`config.mk`:
```
export PLATFORM = asap7
export DESIGN_NAME = envelope_phase_sequencer
export DESIGN_NICKNAME = d
export VERILOG_FILES = /design/src/rtl/envelope_phase_sequencer_pkg.sv /design/src/rtl/envelope_phase_sequencer_step_counter.sv /design/src/rtl/envelope_phase_sequencer.sv
export SDC_FILE = /design/constraint.sdc
export NUM_CORES = 1
export LEC_CHECK = 0
export ABC_AREA = 1
export CORE_UTILIZATION = 60
export CORNER = TC
export CTS_CLUSTER_DIAMETER = 5
export DETAILED_ROUTE_END_ITERATION = 10
export DONT_BUFFER_PORTS = 1
export PLACE_DENSITY = 0.85
export SYNTH_ARGS = -nofsm -noshare
export SYNTH_HDL_FRONTEND = slang
export SYNTH_SLANG_ARGS = --single-unit
```
`constraint.sdc`:
```
# times in ps, capacitances in fF
create_clock -name clk -period 1010 [get_ports clk]
set_input_delay 101 -clock clk [delete_from_list [all_inputs] [get_ports clk]]
set_output_delay 101 -clock clk [all_outputs]
set_load 10 [all_outputs]
```
`src/rtl/envelope_phase_sequencer_pkg.sv`:
```
// Shared definitions for the envelope phase sequencer: phase encoding and level limits.
package env_seq_pkg;

  typedef enum logic [2:0] {
    IDLE    = 3'd0,
    ATTACK  = 3'd1,
    DECAY   = 3'd2,
    SUSTAIN = 3'd3,
    RELEASE = 3'd4
  } envPhaseT;

  localparam int DEFAULT_WIDTH = 10;

  // Full-scale level for a width-bit level register.
  function automatic int maxLevel(input int width);
    return (1 << width) - 1;
  endfunction

endpackage

```
`src/rtl/envelope_phase_sequencer_step_counter.sv`:
```
// Envelope level register with start blanking and saturating up/down steps.
module env_step_counter
  import env_seq_pkg::*;
#(
  parameter int WIDTH       = DEFAULT_WIDTH,
  parameter int START_BLANK = 4
) (
  input  logic             clk,
  input  logic             reset,
  input  logic             load,
  input  logic             enable,
  input  logic             dirUp,
  input  logic [WIDTH-1:0] floorLevel,
  output logic [WIDTH-1:0] level
);

  localparam int               BLANK_W   = (START_BLANK < 1) ? 1 : $clog2(START_BLANK + 1);
  localparam logic [WIDTH-1:0] MAX_LEVEL = WIDTH'(maxLevel(WIDTH));

  logic [BLANK_W-1:0] blankCnt;
  logic               stepOk;

  assign stepOk = enable && (blankCnt == '0);

  // NOTE: state registers use non-blocking assignments so every flop samples pre-edge values.
  always_ff @(posedge clk or posedge reset) begin
    if (reset) begin
      level    <= '0;
      blankCnt <= '0;
    end else begin
      if (load) begin
        blankCnt <= BLANK_W'(START_BLANK);
      end else if (blankCnt != '0) begin
        blankCnt <= blankCnt - BLANK_W'(1);
      end

      // Up saturates at full scale; down stops at the floor of the current phase.
      if (stepOk) begin
        if (dirUp) begin
          if (level != MAX_LEVEL) level <= level + WIDTH'(1);
        end else if (level > floorLevel) begin
          level <= level - WIDTH'(1);
        end
      end
    end
  end

endmodule

```
`src/rtl/envelope_phase_sequencer.sv`:
```
// ADSR phase sequencer: drives one exponential incrementer per phase and steps the level on its pulses.
module envelope_phase_sequencer
  import env_seq_pkg::*;
#(
  parameter int WIDTH       = DEFAULT_WIDTH,
  parameter int START_BLANK = 4
) (
  input  logic             clk,
  input  logic             reset,
  input  logic             gate,
  input  logic [WIDTH-1:0] attack_len,
  input  logic [WIDTH-1:0] decay_len,
  input  logic [WIDTH-1:0] sustain_level,
  input  logic [WIDTH-1:0] release_len,
  input  logic             inc_pulse,
  output logic             inc_start,
  output logic [WIDTH-1:0] inc_pulse_length,
  output logic [WIDTH-1:0] inc_max_out,
  output logic [WIDTH-1:0] level,
  output logic [2:0]       phase,
  output logic             busy
);

  localparam logic [WIDTH-1:0] MAX_LEVEL = WIDTH'(maxLevel(WIDTH));

  envPhaseT         phaseReg, phaseNext, reqPhase;
  logic             gateD, rise, fall;
  logic             reqValid, entry;
  logic [WIDTH-1:0] entryLen, entrySteps, sustainTarget;
  logic [WIDTH-1:0] attackSteps, decaySteps;
  logic             decayNeeded, stepPhase, stepEnable;

  assign rise        = gate & ~gateD;
  assign fall        = ~gate & gateD;
  assign attackSteps = MAX_LEVEL - level;
  assign decaySteps  = level - sustain_level;
  assign decayNeeded = level > sustain_level;
  assign stepPhase   = (phaseReg == ATTACK) || (phaseReg == DECAY) || (phaseReg == RELEASE);
  // A gate edge in the same cycle as a pulse takes priority and the pulse is lost.
  assign stepEnable  = inc_pulse & stepPhase & ~rise & ~fall;
  assign phase       = phaseReg;

  always_comb begin
    // NOTE: every signal driven here gets a default first so no path can infer a latch.
    phaseNext  = phaseReg;
    reqValid   = 1'b0;
    reqPhase   = phaseReg;
    entry      = 1'b0;
    entryLen   = '0;
    entrySteps = '0;

    if (phaseReg != IDLE && fall) begin
      reqValid = 1'b1;
      reqPhase = RELEASE;
    end else if ((phaseReg == IDLE || phaseReg == RELEASE) && rise) begin
      reqValid = 1'b1;
      reqPhase = ATTACK;
    end else begin
      case (phaseReg)
        ATTACK:  if (level == MAX_LEVEL) begin
                   reqValid = 1'b1;
                   reqPhase = DECAY;
                 end
        DECAY:   if (level == sustainTarget) phaseNext = SUSTAIN;
        RELEASE: if (level == '0) phaseNext = IDLE;
        default: ;
      endcase
    end

    // Zero-step phases are skipped so the incrementer never sees a zero step count.
    if (reqValid) begin
      case (reqPhase)
        ATTACK: begin
          if (attackSteps != '0) begin
            phaseNext  = ATTACK;
            entry      = 1'b1;
            entryLen   = attack_len;
            entrySteps = attackSteps;
          end else if (decayNeeded) begin
            phaseNext  = DECAY;
            entry      = 1'b1;
            entryLen   = decay_len;
            entrySteps = decaySteps;
          end else begin
            phaseNext = SUSTAIN;
          end
        end
        DECAY: begin
          if (decayNeeded) begin
            phaseNext  = DECAY;
            entry      = 1'b1;
            entryLen   = decay_len;
            entrySteps = decaySteps;
          end else begin
            phaseNext = SUSTAIN;
          end
        end
        RELEASE: begin
          if (level != '0) begin
            phaseNext  = RELEASE;
            entry      = 1'b1;
            entryLen   = release_len;
            entrySteps = level;
          end else begin
            phaseNext = IDLE;
          end
        end
        default: ;
      endcase
    end
  end

  always_ff @(posedge clk or posedge reset) begin
    if (reset) begin
      gateD            <= 1'b0;
      phaseReg         <= IDLE;
      busy             <= 1'b0;
      inc_start        <= 1'b0;
      inc_pulse_length <= '0;
      inc_max_out      <= '0;
      sustainTarget    <= '0;
    end else begin
      gateD     <= gate;
      phaseReg  <= phaseNext;
      busy      <= (phaseNext != IDLE);
      inc_start <= entry;
      if (entry) begin
        inc_pulse_length <= entryLen;
        inc_max_out      <= entrySteps;
        sustainTarget    <= sustain_level;
      end
    end
  end

  env_step_counter #(
    .WIDTH      (WIDTH),
    .START_BLANK(START_BLANK)
  ) u_step_counter (
    .clk       (clk),
    .reset     (reset),
    .load      (entry),
    .enable    (stepEnable),
    .dirUp     (phaseReg == ATTACK),
    .floorLevel(phaseReg == DECAY ? sustainTarget : '0),
    .level     (level)
  );

endmodule

```
==> flow_metrics.env, run 1 <==
export IMPL_viasPerCell=6.83
export IMPL_start_util_pct=61.7
export IMPL_root_buffer="BUFx4"
export IMPL_remaining_drc_errors=0
export IMPL_p_leak_nw=48.1
export IMPL_ys_ff_latch=49
export IMPL_relSlewSlack_pct=28.6
export IMPL_placedCellCount=723
export IMPL_yosys_area_top_type_share_pct=25.3
export IMPL_setup_violations=0
export IMPL_coreArea_um2=119
export IMPL_drt_first_pass_iters=3
export IMPL_worst_ep_required_time_ps=1069
export IMPL_r2r_cells=10
export IMPL_syn_to_final_growth_pct=4.21
export IMPL_fin_area_um2=76.4
export IMPL_cts_tree="done"
export IMPL_grt_use_total_pct=10.7
export IMPL_ant_nets=0
export IMPL_die_y_um=13.1
export IMPL_yosysWarnings=1
export IMPL_synth_cell_type_count=39
export IMPL_fillCellCount=618
export IMPL_place_gp_congestion=0.581
export IMPL_place_area_um2=75.5
export IMPL_grt_start_max_net_pins=50
export IMPL_arrival_ps=632
export IMPL_cts_setup_buffers=0
export IMPL_synthArstFlopShare_pct=100
export IMPL_fin_crit_ps=573
export IMPL_critPathLaunchType="flip-flop"
export IMPL_reg2reg_to="inc_max_out[0]"
export IMPL_wl_um=1440
export IMPL_drt_iter0_markers=74
export IMPL_cp_max_fo=20
export IMPL_num_antenna_cells=0
export IMPL_synth_largest_area_cell="DFFASRHQNx1"
export IMPL_ys_seq_area_share_pct=25.3
export IMPL_grt_pass1_vias=4774
export IMPL_post_cts_resized=0
export IMPL_layout_drive_gt1_share_pct=14.3
export IMPL_crit_path_start="phase[1]"
export IMPL_grt_pass1_wl_um=2340
export IMPL_clk_path_buf_depth=2
export IMPL_vdd_drop_max_v=0.00370
export IMPL_fmax_mhz=1740
export IMPL_numCtsBuffers=5
export IMPL_layout_setup_ws_ps=437
export IMPL_dpl_worst_slack_ps=442
export IMPL_avgSynthCellArea_um2=0.119
export IMPL_finalNetCount=699
export IMPL_power_density_mw_per_mm2=7330
export IMPL_worstSetupEndpoint="inc_max_out[0]"
export IMPL_period_share_pct=56.8
export IMPL_hold_viol=0
export IMPL_max_cap_violations=0
export IMPL_hpwl_um=1130
export IMPL_rsz0062_at_grt="no"
export IMPL_tightest_slew_ps=228
export IMPL_synth_top_cells_by_area="DFFASRHQNx1, NAND2x1, OAI21x1"
export IMPL_synth_main_ff_cell="DFFASRHQNx1"
export IMPL_row_count=40
export IMPL_critPathKind="flip-flop to flip-flop"
export IMPL_die_width_um=13.1
export IMPL_fin_worst_skew_ps=5.02
export IMPL_clkTransAtPathRegs_ps=28
export IMPL_clkSinkCount=49
export IMPL_dr_total_vias=4994
export IMPL_finalSetupTns_ps=0
export IMPL_min_from="gate"
export IMPL_hold_path_class="primary input to flip-flop"
export IMPL_syn_instance_count=617
export IMPL_cp_end_kind="flip-flop"
export IMPL_clkLatencyLatePin_ps=61
export IMPL_cts_max_level=2
export IMPL_status="complete, no violations"
export IMPL_synthesis_area_um2=73.4
export IMPL_place_port_buffers=0
export IMPL_grt_ovfl_total=0
export IMPL_dieArea_um2=170
export IMPL_rrSetupSlack_ps=437
export IMPL_cts_hold_buffers=0
export IMPL_instances_no_fill=731
export IMPL_io_pins=79
export IMPL_drv_slew=0
export IMPL_rr_startpoint="phase[1]"
export IMPL_wl_per_cell_um=1.96
-- worst max-delay path, cell delays in order (launching register included) --
cell	delay [ps]
DFFASRHQNx1	126
INVx2	65
OR3x1	82
NOR3x1	32
NOR2x1	23
NAND2x2	30
NOR3x1	23
OAI21x1	108
NOR2x1	38
OAI21x1	21
NAND2x1	11
-- power by group --
part	internal (W)	switching (W)	leakage [nW]	total, W
Clock	0.0000137	0.0000212	1.12	0.0000349
Sequential	0.0000908	0.0000358	8.29	0.000127
Combinational	0.000137	0.000262	38.7	0.000399
Total	0.000241	0.000319	48.1	0.000560
-- metrics by stage --
step	hold slack (ps)	total power [W]	utilization [%]
detailed placement	73.5	0.000526	63.5
global route	18.4	0.000581	64.3
global placement	72.6	0.000521	63.5
finish	22.1	0.000560	64.3
floorplan	70.1	0.000505	-
CTS	20.8	0.000561	64.3
-- cell families after synthesis --
logic type / count (synthesis) / synth area share, %
AO/OA/AOI/OAI: 126 / 19.5
XOR/XNOR: 44 / 9.64
adder cells (fa/ha/maj): 5 / 1.39
buffers and inverters: 133 / 10.0
flip-flops: 49 / 25.3
other: 1 / 0.0596
AND/OR/NAND/NOR: 259 / 34.1
-- cell usage after synthesis (all sizes together) (2+ instances only) --
cell type	number
AND2	13
AND3	10
AND4	4
AO21	21
AOI21	27
AOI22	4
BUF	24
DFFASRHQN	49
FA	5
INV	109
NAND2	134
NAND3	6
NOR2	69
NOR3	13
OA21	7
OAI21	64
OR3	4
OR4	2
OR5	2
XNOR2	7
XOR2	37
-- per-layer routing --
| layer | GRT usage [%] | routed length (um) | vias up |
|---|---|---|---|
| M4 | 3.48 | 173 | 51 |
| M5 | 3.20 | 61 | 0 |
| M2 | 23.5 | 490 | 2687 |
| M6 | 0 | 0 | 0 |
| M7 | 0 | 0 | - |
| M1 | - | - | 1909 |
| M3 | 22.1 | 711 | 347 |
-- flip-flops by register name, summed over array words and instances (netlist names) --
signal                   count
sustainTarget               10
inc_max_out                 10
inc_start                    1
u_step_counter.level        10
gateD                        1
phase                        3
u_step_counter.blankCnt      3
busy                         1
inc_pulse_length            10
-- layout make-up --
class                   instances  area [um^2]  area share, %
repair buffers                  2        0.175          0.229
clock buffers                   6        0.685          0.896
multi-input cells             434         47.4           62.0
tie cells                      49         2.14           2.80
flip-flops and latches         49         18.6           24.3
well taps                      80         2.33           3.05
clock inverters                 2        0.219          0.286
inverters                     109         4.93           6.45
-- worst min-delay path by stage --
stage,to,depth (start not counted)
2_1_floorplan,u_step_counter.blankCnt[2],2
3_3_place_gp,u_step_counter.blankCnt[2],2
3_5_place_dp,u_step_counter.blankCnt[2],2
4_1_cts,gateD,0
5_1_grt,gateD,0
6_report,gateD,0
-- layout by cell type, fill, tap and decap left out, drive strengths merged, types with 21 or more instances in the layout --
cell type  count
NAND2        134
INV          111
NOR2          69
OAI21         64
DFFASRHQN     49
TIEHI         49
XOR2          37
AOI21         27
AO21          21
Power figures use the tool's default switching activity.
==> run 2: changes to the inputs <==
- clock period: 1010 -> 542 ps (I/O delays scaled with it)
==> flow_metrics.env, run 2 (synthesis gave the netlist of run 1 again) <==
export IMPL_status="complete, no violations"
export IMPL_drv_slew=0
export IMPL_p_leak_nw=51.3
export IMPL_r2r_cells=11
export IMPL_clkLatencyLatePin_ps=62
export IMPL_num_antenna_cells=0
export IMPL_layout_drive_gt1_share_pct=18.1
export IMPL_drt_iter0_markers=120
export IMPL_numCtsBuffers=5
export IMPL_grt_use_m2_pct=23.7
export IMPL_post_cts_resized=0
export IMPL_syn_to_final_growth_pct=7.83
export IMPL_viasPerCell=6.86
export IMPL_global_route_peak_usage_layer="M3"
export IMPL_min_from="gate"
export IMPL_dieArea_um2=170
export IMPL_period_share_pct=88.8
export IMPL_place_gp_congestion=0.592
export IMPL_rrSetupSlack_ps=61
export IMPL_finalNetCount=729
export IMPL_fin_worst_skew_ps=5.74
export IMPL_rsz0062_at_grt="no"
export IMPL_grt_pass1_vias=4954
export IMPL_vdd_drop_max_v=0.00695
export IMPL_cp_end_kind="flip-flop"
export IMPL_cts_tree="done"
export IMPL_io_pins=79
export IMPL_hold_viol=0
export IMPL_power_density_mw_per_mm2=13500
export IMPL_arrival_ps=523
export IMPL_finalSetupTns_ps=0
export IMPL_coreArea_um2=119
export IMPL_cts_setup_buffers=0
export IMPL_relSlewSlack_pct=28.7
export IMPL_hpwl_um=1170
export IMPL_wl_um=1490
export IMPL_die_y_um=13.1
export IMPL_place_port_buffers=0
export IMPL_die_width_um=13.1
export IMPL_ant_nets=0
export IMPL_wl_per_cell_um=1.95
export IMPL_clkTransAtPathRegs_ps=29
export IMPL_power_w=0.00107
export IMPL_holdPathStages=2
export IMPL_fillCellCount=649
export IMPL_worstHoldEndpoint="gateD"
export IMPL_critPathKind="flip-flop to flip-flop"
export IMPL_fmax_mhz=2080
export IMPL_hold_path_class="primary input to flip-flop"
export IMPL_layout_commonest_cell="NAND2x1"
export IMPL_cts_max_level=2
export IMPL_grtUsagem3_pct=23.8
export IMPL_grt_start_max_net_pins=50
export IMPL_grt_ovfl_total=0
export IMPL_clkSinkCount=49
export IMPL_grt_use_total_pct=11.0
export IMPL_mostFrequentLayoutCells="NAND2x1, INVx1, NOR2x1"
export IMPL_reg2reg_to="sustainTarget[1]"
export IMPL_tightest_slew_ps=228
export IMPL_root_buffer="BUFx4"
export IMPL_drt_first_pass_iters=2
export IMPL_max_cap_violations=0
export IMPL_cts_hold_buffers=12
export IMPL_fin_crit_ps=481
export IMPL_row_count=40
export IMPL_cp_max_fo=22
export IMPL_clk_path_buf_depth=2
export IMPL_worst_ep_required_time_ps=584
export IMPL_critPathLaunchType="flip-flop"
export IMPL_dr_total_vias=5222
export IMPL_setup_violations=0
export IMPL_remaining_drc_errors=0
export IMPL_grt_pass1_wl_um=2390
export IMPL_grt_util_m4_pct=3.10
export IMPL_start_util_pct=61.7
export IMPL_rr_startpoint="phase[2]"
[run 2: layout make-up]
class,instances,area [um^2],area share [%]
Sequential cell,49,18.6,23.5
Inverter,109,4.93,6.23
Tap cell,80,2.33,2.95
Clock buffer,6,0.714,0.903
Timing Repair Buffer,32,2.62,3.32
Multi-Input combinational cell,434,47.4,59.9
Clock inverter,2,0.394,0.498
Tie cell,49,2.14,2.71
[run 2: how the worst max path moves through the flow]
stage,startpoint,to,slack (ps),cells past startpoint
after floorplan,phase[0],u_step_counter.level[9],36,14
after global placement,phase[2],sustainTarget[1],81,11
after detailed placement,phase[2],sustainTarget[1],66,11
after CTS,phase[2],sustainTarget[1],65,11
after global routing,phase[2],sustainTarget[1],40,11
final,phase[2],sustainTarget[1],61,11
[run 2: worst max-delay path, stage by stage, from the launching register on]
cell and delay (ps):
DFFASRHQNx1 102, INVx4 38, OR3x1 64, NOR3x1 42, OAI21x1 39, NOR2x1 31
NAND2x1 20, OAI21x1 12, OAI21x1 19, BUFx3 53, NAND2x1 19, NAND2x1 18
[run 2: layer usage]
metal  wire (um)  share of wire (%)  vias up
M2           487                 33     2853
M6             0                  0        0
M5            48                3.2        0
M1             -                  -     1970
M7             0                  0        -
M4           188                 13       52
M3           761                 51      347
[run 2: power by group]
group | switching [W] | leakage (nW) | internal, W
Sequential | 0.0000405 | 8.29 | 0.000169
Combinational | 0.000521 | 41.9 | 0.000270
Clock | 0.0000385 | 1.12 | 0.0000267
[run 2: metrics by stage]
stage	hold slack (ps)	instance area, um^2	util [%]	setup slack [ps]	cells
final	8.12	79.1	66.5	60.6	761
after global routing	5.66	79.1	66.5	40.3	761
after CTS	7.74	79.1	66.5	64.7	761
after detailed placement	44.1	77.1	64.8	66.3	741
after global placement	44.1	77.1	64.8	80.6	741
after floorplan	43.8	75.5	-	35.5	665
==> run 3: changes to the inputs <==
- HOLD_SLACK_MARGIN: not set -> 8.0
- SYNTH_HIERARCHICAL: not set -> 1
- SYNTH_MINIMUM_KEEP_SIZE: not set -> 0
==> flow_metrics.env, run 3 <==
export IMPL_grt_ovfl_total=0
export IMPL_cp_max_fo=13
export IMPL_synth_main_ff_cell="DFFASRHQNx1"
export IMPL_grt_pass1_wl_um=2380
export IMPL_rsz0062_at_grt="no"
export IMPL_post_cts_resized=0
export IMPL_rrSetupSlack_ps=44
export IMPL_yosys_area_top_type_share_pct=23.6
export IMPL_worstHoldEndpoint="sustainTarget[1]"
export IMPL_layout_drive_gt1_share_pct=27.6
export IMPL_place_port_buffers=0
export IMPL_clkSinkCount=49
export IMPL_synth_largest_area_cell="DFFASRHQNx1"
export IMPL_yosysWarnings=33
export IMPL_crit_chain="INVx5, AND3x1, BUFx3, OR3x1, AND3x1, INVx1, OR3x1, AOI21x1, NAND2x1, NAND2x2"
export IMPL_cts_setup_buffers=0
export IMPL_num_antenna_cells=0
export IMPL_cts_hold_buffers=16
export IMPL_syn_instance_count=636
export IMPL_synthesis_area_um2=78.6
export IMPL_power_density_mw_per_mm2=14200
export IMPL_dieArea_um2=181
export IMPL_clkTransAtPathRegs_ps=29
export IMPL_crit_slowest_cell="DFFASRHQNx1"
export IMPL_ys_ff_latch=49
export IMPL_layout_commonest_cell="INVx1"
export IMPL_cp_end_kind="flip-flop"
export IMPL_place_gp_congestion=0.552
export IMPL_grt_start_max_net_pins=37
export IMPL_drt_iter0_markers=54
export IMPL_tightest_slew_ps=124
export IMPL_r2r_cells=10
export IMPL_die_width_um=13.4
export IMPL_post_route_util_pct=64.8
export IMPL_p_leak_nw=58.4
export IMPL_finalNetCount=746
export IMPL_grt_use_total_pct=10.2
export IMPL_cts_tree="done"
export IMPL_period_share_pct=91.8
export IMPL_vdd_drop_max_v=0.00421
export IMPL_reg2reg_to="u_step_counter/level[6]"
export IMPL_critPathLaunchType="flip-flop"
export IMPL_synthArstFlopShare_pct=100
export IMPL_synth_top_cells_by_area="DFFASRHQNx1, OAI21x1, NAND2x1"
export IMPL_synth_cell_type_count=37
export IMPL_fmax_mhz=2010
export IMPL_drv_slew=0
export IMPL_coreArea_um2=129
export IMPL_synthMostInstantiatedCell="INVx1"
export IMPL_mostFrequentLayoutCells="INVx1, NAND2x1, OAI21x1"
export IMPL_arrival_ps=540
export IMPL_hpwl_um=1200
export IMPL_drt_first_pass_iters=4
export IMPL_wl_per_cell_um=1.85
export IMPL_hold_path_class="primary input to flip-flop"
export IMPL_row_count=42
export IMPL_slowest_delay_ps=93
export IMPL_worst_ep_required_time_ps=585
export IMPL_critPathKind="flip-flop to flip-flop"
export IMPL_remaining_drc_errors=0
export IMPL_io_pins=79
export IMPL_grt_pass1_vias=5060
export IMPL_relSlewSlack_pct=61.4
export IMPL_wl_um=1450
export IMPL_synth_commonest_cells="INVx1, NAND2x1, OAI21x1, NOR2x1, DFFASRHQNx1"
export IMPL_rr_startpoint="phase[0]"
export IMPL_setup_violations=0
export IMPL_syn_to_final_growth_pct=6.61
export IMPL_finalSetupTns_ps=0
export IMPL_ant_nets=0
export IMPL_viasPerCell=6.58
export IMPL_fin_crit_ps=498
export IMPL_root_buffer="BUFx4"
export IMPL_dr_total_vias=5157
export IMPL_status="complete, no violations"
export IMPL_clkLatencyLatePin_ps=60
export IMPL_start_util_pct=60.8
export IMPL_max_cap_violations=0
export IMPL_ys_seq_area_share_pct=23.6
export IMPL_clk_path_buf_depth=2
export IMPL_cts_max_level=2
export IMPL_holdPathStages=3
export IMPL_hold_viol=0
export IMPL_numCtsBuffers=5
export IMPL_die_y_um=13.4
export IMPL_fin_worst_skew_ps=3.83
export IMPL_min_from="sustain_level[1]"
export IMPL_avgSynthCellArea_um2=0.124
[run 3: layer usage]
layer / global-route usage [%] / wire length (um)
M6: 0 / 0
M5: 2.58 / 60
M2: 21.5 / 486
M4: 2.66 / 139
M3: 22.3 / 763
M7: 0 / 0
[run 3: worst max path at each step]
stage | start | to | slack (ps) | cells past startpoint
after floorplan | u_step_counter/level[0] | u_step_counter/blankCnt[0] | 57 | 14
after global placement | phase[0] | u_step_counter/level[7] | 56 | 10
after detailed placement | phase[0] | u_step_counter/level[6] | 48 | 10
after CTS | phase[0] | u_step_counter/level[6] | 46 | 10
after global routing | phase[0] | u_step_counter/level[6] | 27 | 10
final | phase[0] | u_step_counter/level[6] | 44 | 10
[run 3: power by group]
part | internal [W] | switching, W | total (W)
Clock | 0.0000246 | 0.0000364 | 0.0000611
Sequential | 0.000167 | 0.0000386 | 0.000206
Combinational | 0.000336 | 0.000586 | 0.000922
[run 3: logic make-up (layout without fill, tap and decap cells)]
logic type	count (synthesis)	after routing	synth area share, %
xor gates and xnor gates	53	53	10.8
DFF	49	49	23.6
and+or+nand+nor	252	252	34.6
AOI/OAI and AO/OA	131	131	19.0
buffers and inverters	146	163	11.1
adders and majority gates	3	3	0.779
other	2	49	0.111
[run 3: area by class of cell]
cell class              count  area (um^2)
well taps                  84         2.45
tie cells                  49         2.14
flip-flops and latches     49         18.6
repair buffers             40         3.32
clock inverters             2        0.160
multi-input cells         439         51.2
inverters                 115         5.23
fillers                   667         45.4
clock buffers               6        0.685
[run 3: through the flow]
stage,power (W),setup WS (ps),area [um^2],std cells,hold slack [ps]
2_1_floorplan,0.00108,56.6,80.6,683,43.8
3_3_place_gp,0.00111,56.0,81.5,756,44.1
3_5_place_dp,0.00113,47.7,81.5,756,44.0
4_1_cts,0.00119,45.8,83.5,780,8.40
5_1_grt,0.00124,27.3,83.8,784,8.52
6_report,0.00119,44.3,83.8,784,9.20
[run 3: critical path: cells and delay by family, from the launching register on]
family | cells | cell delay (ps)
simple gates | 6 | 214
buf+inv | 3 | 88
compound gates | 1 | 81
flops | 1 | 93
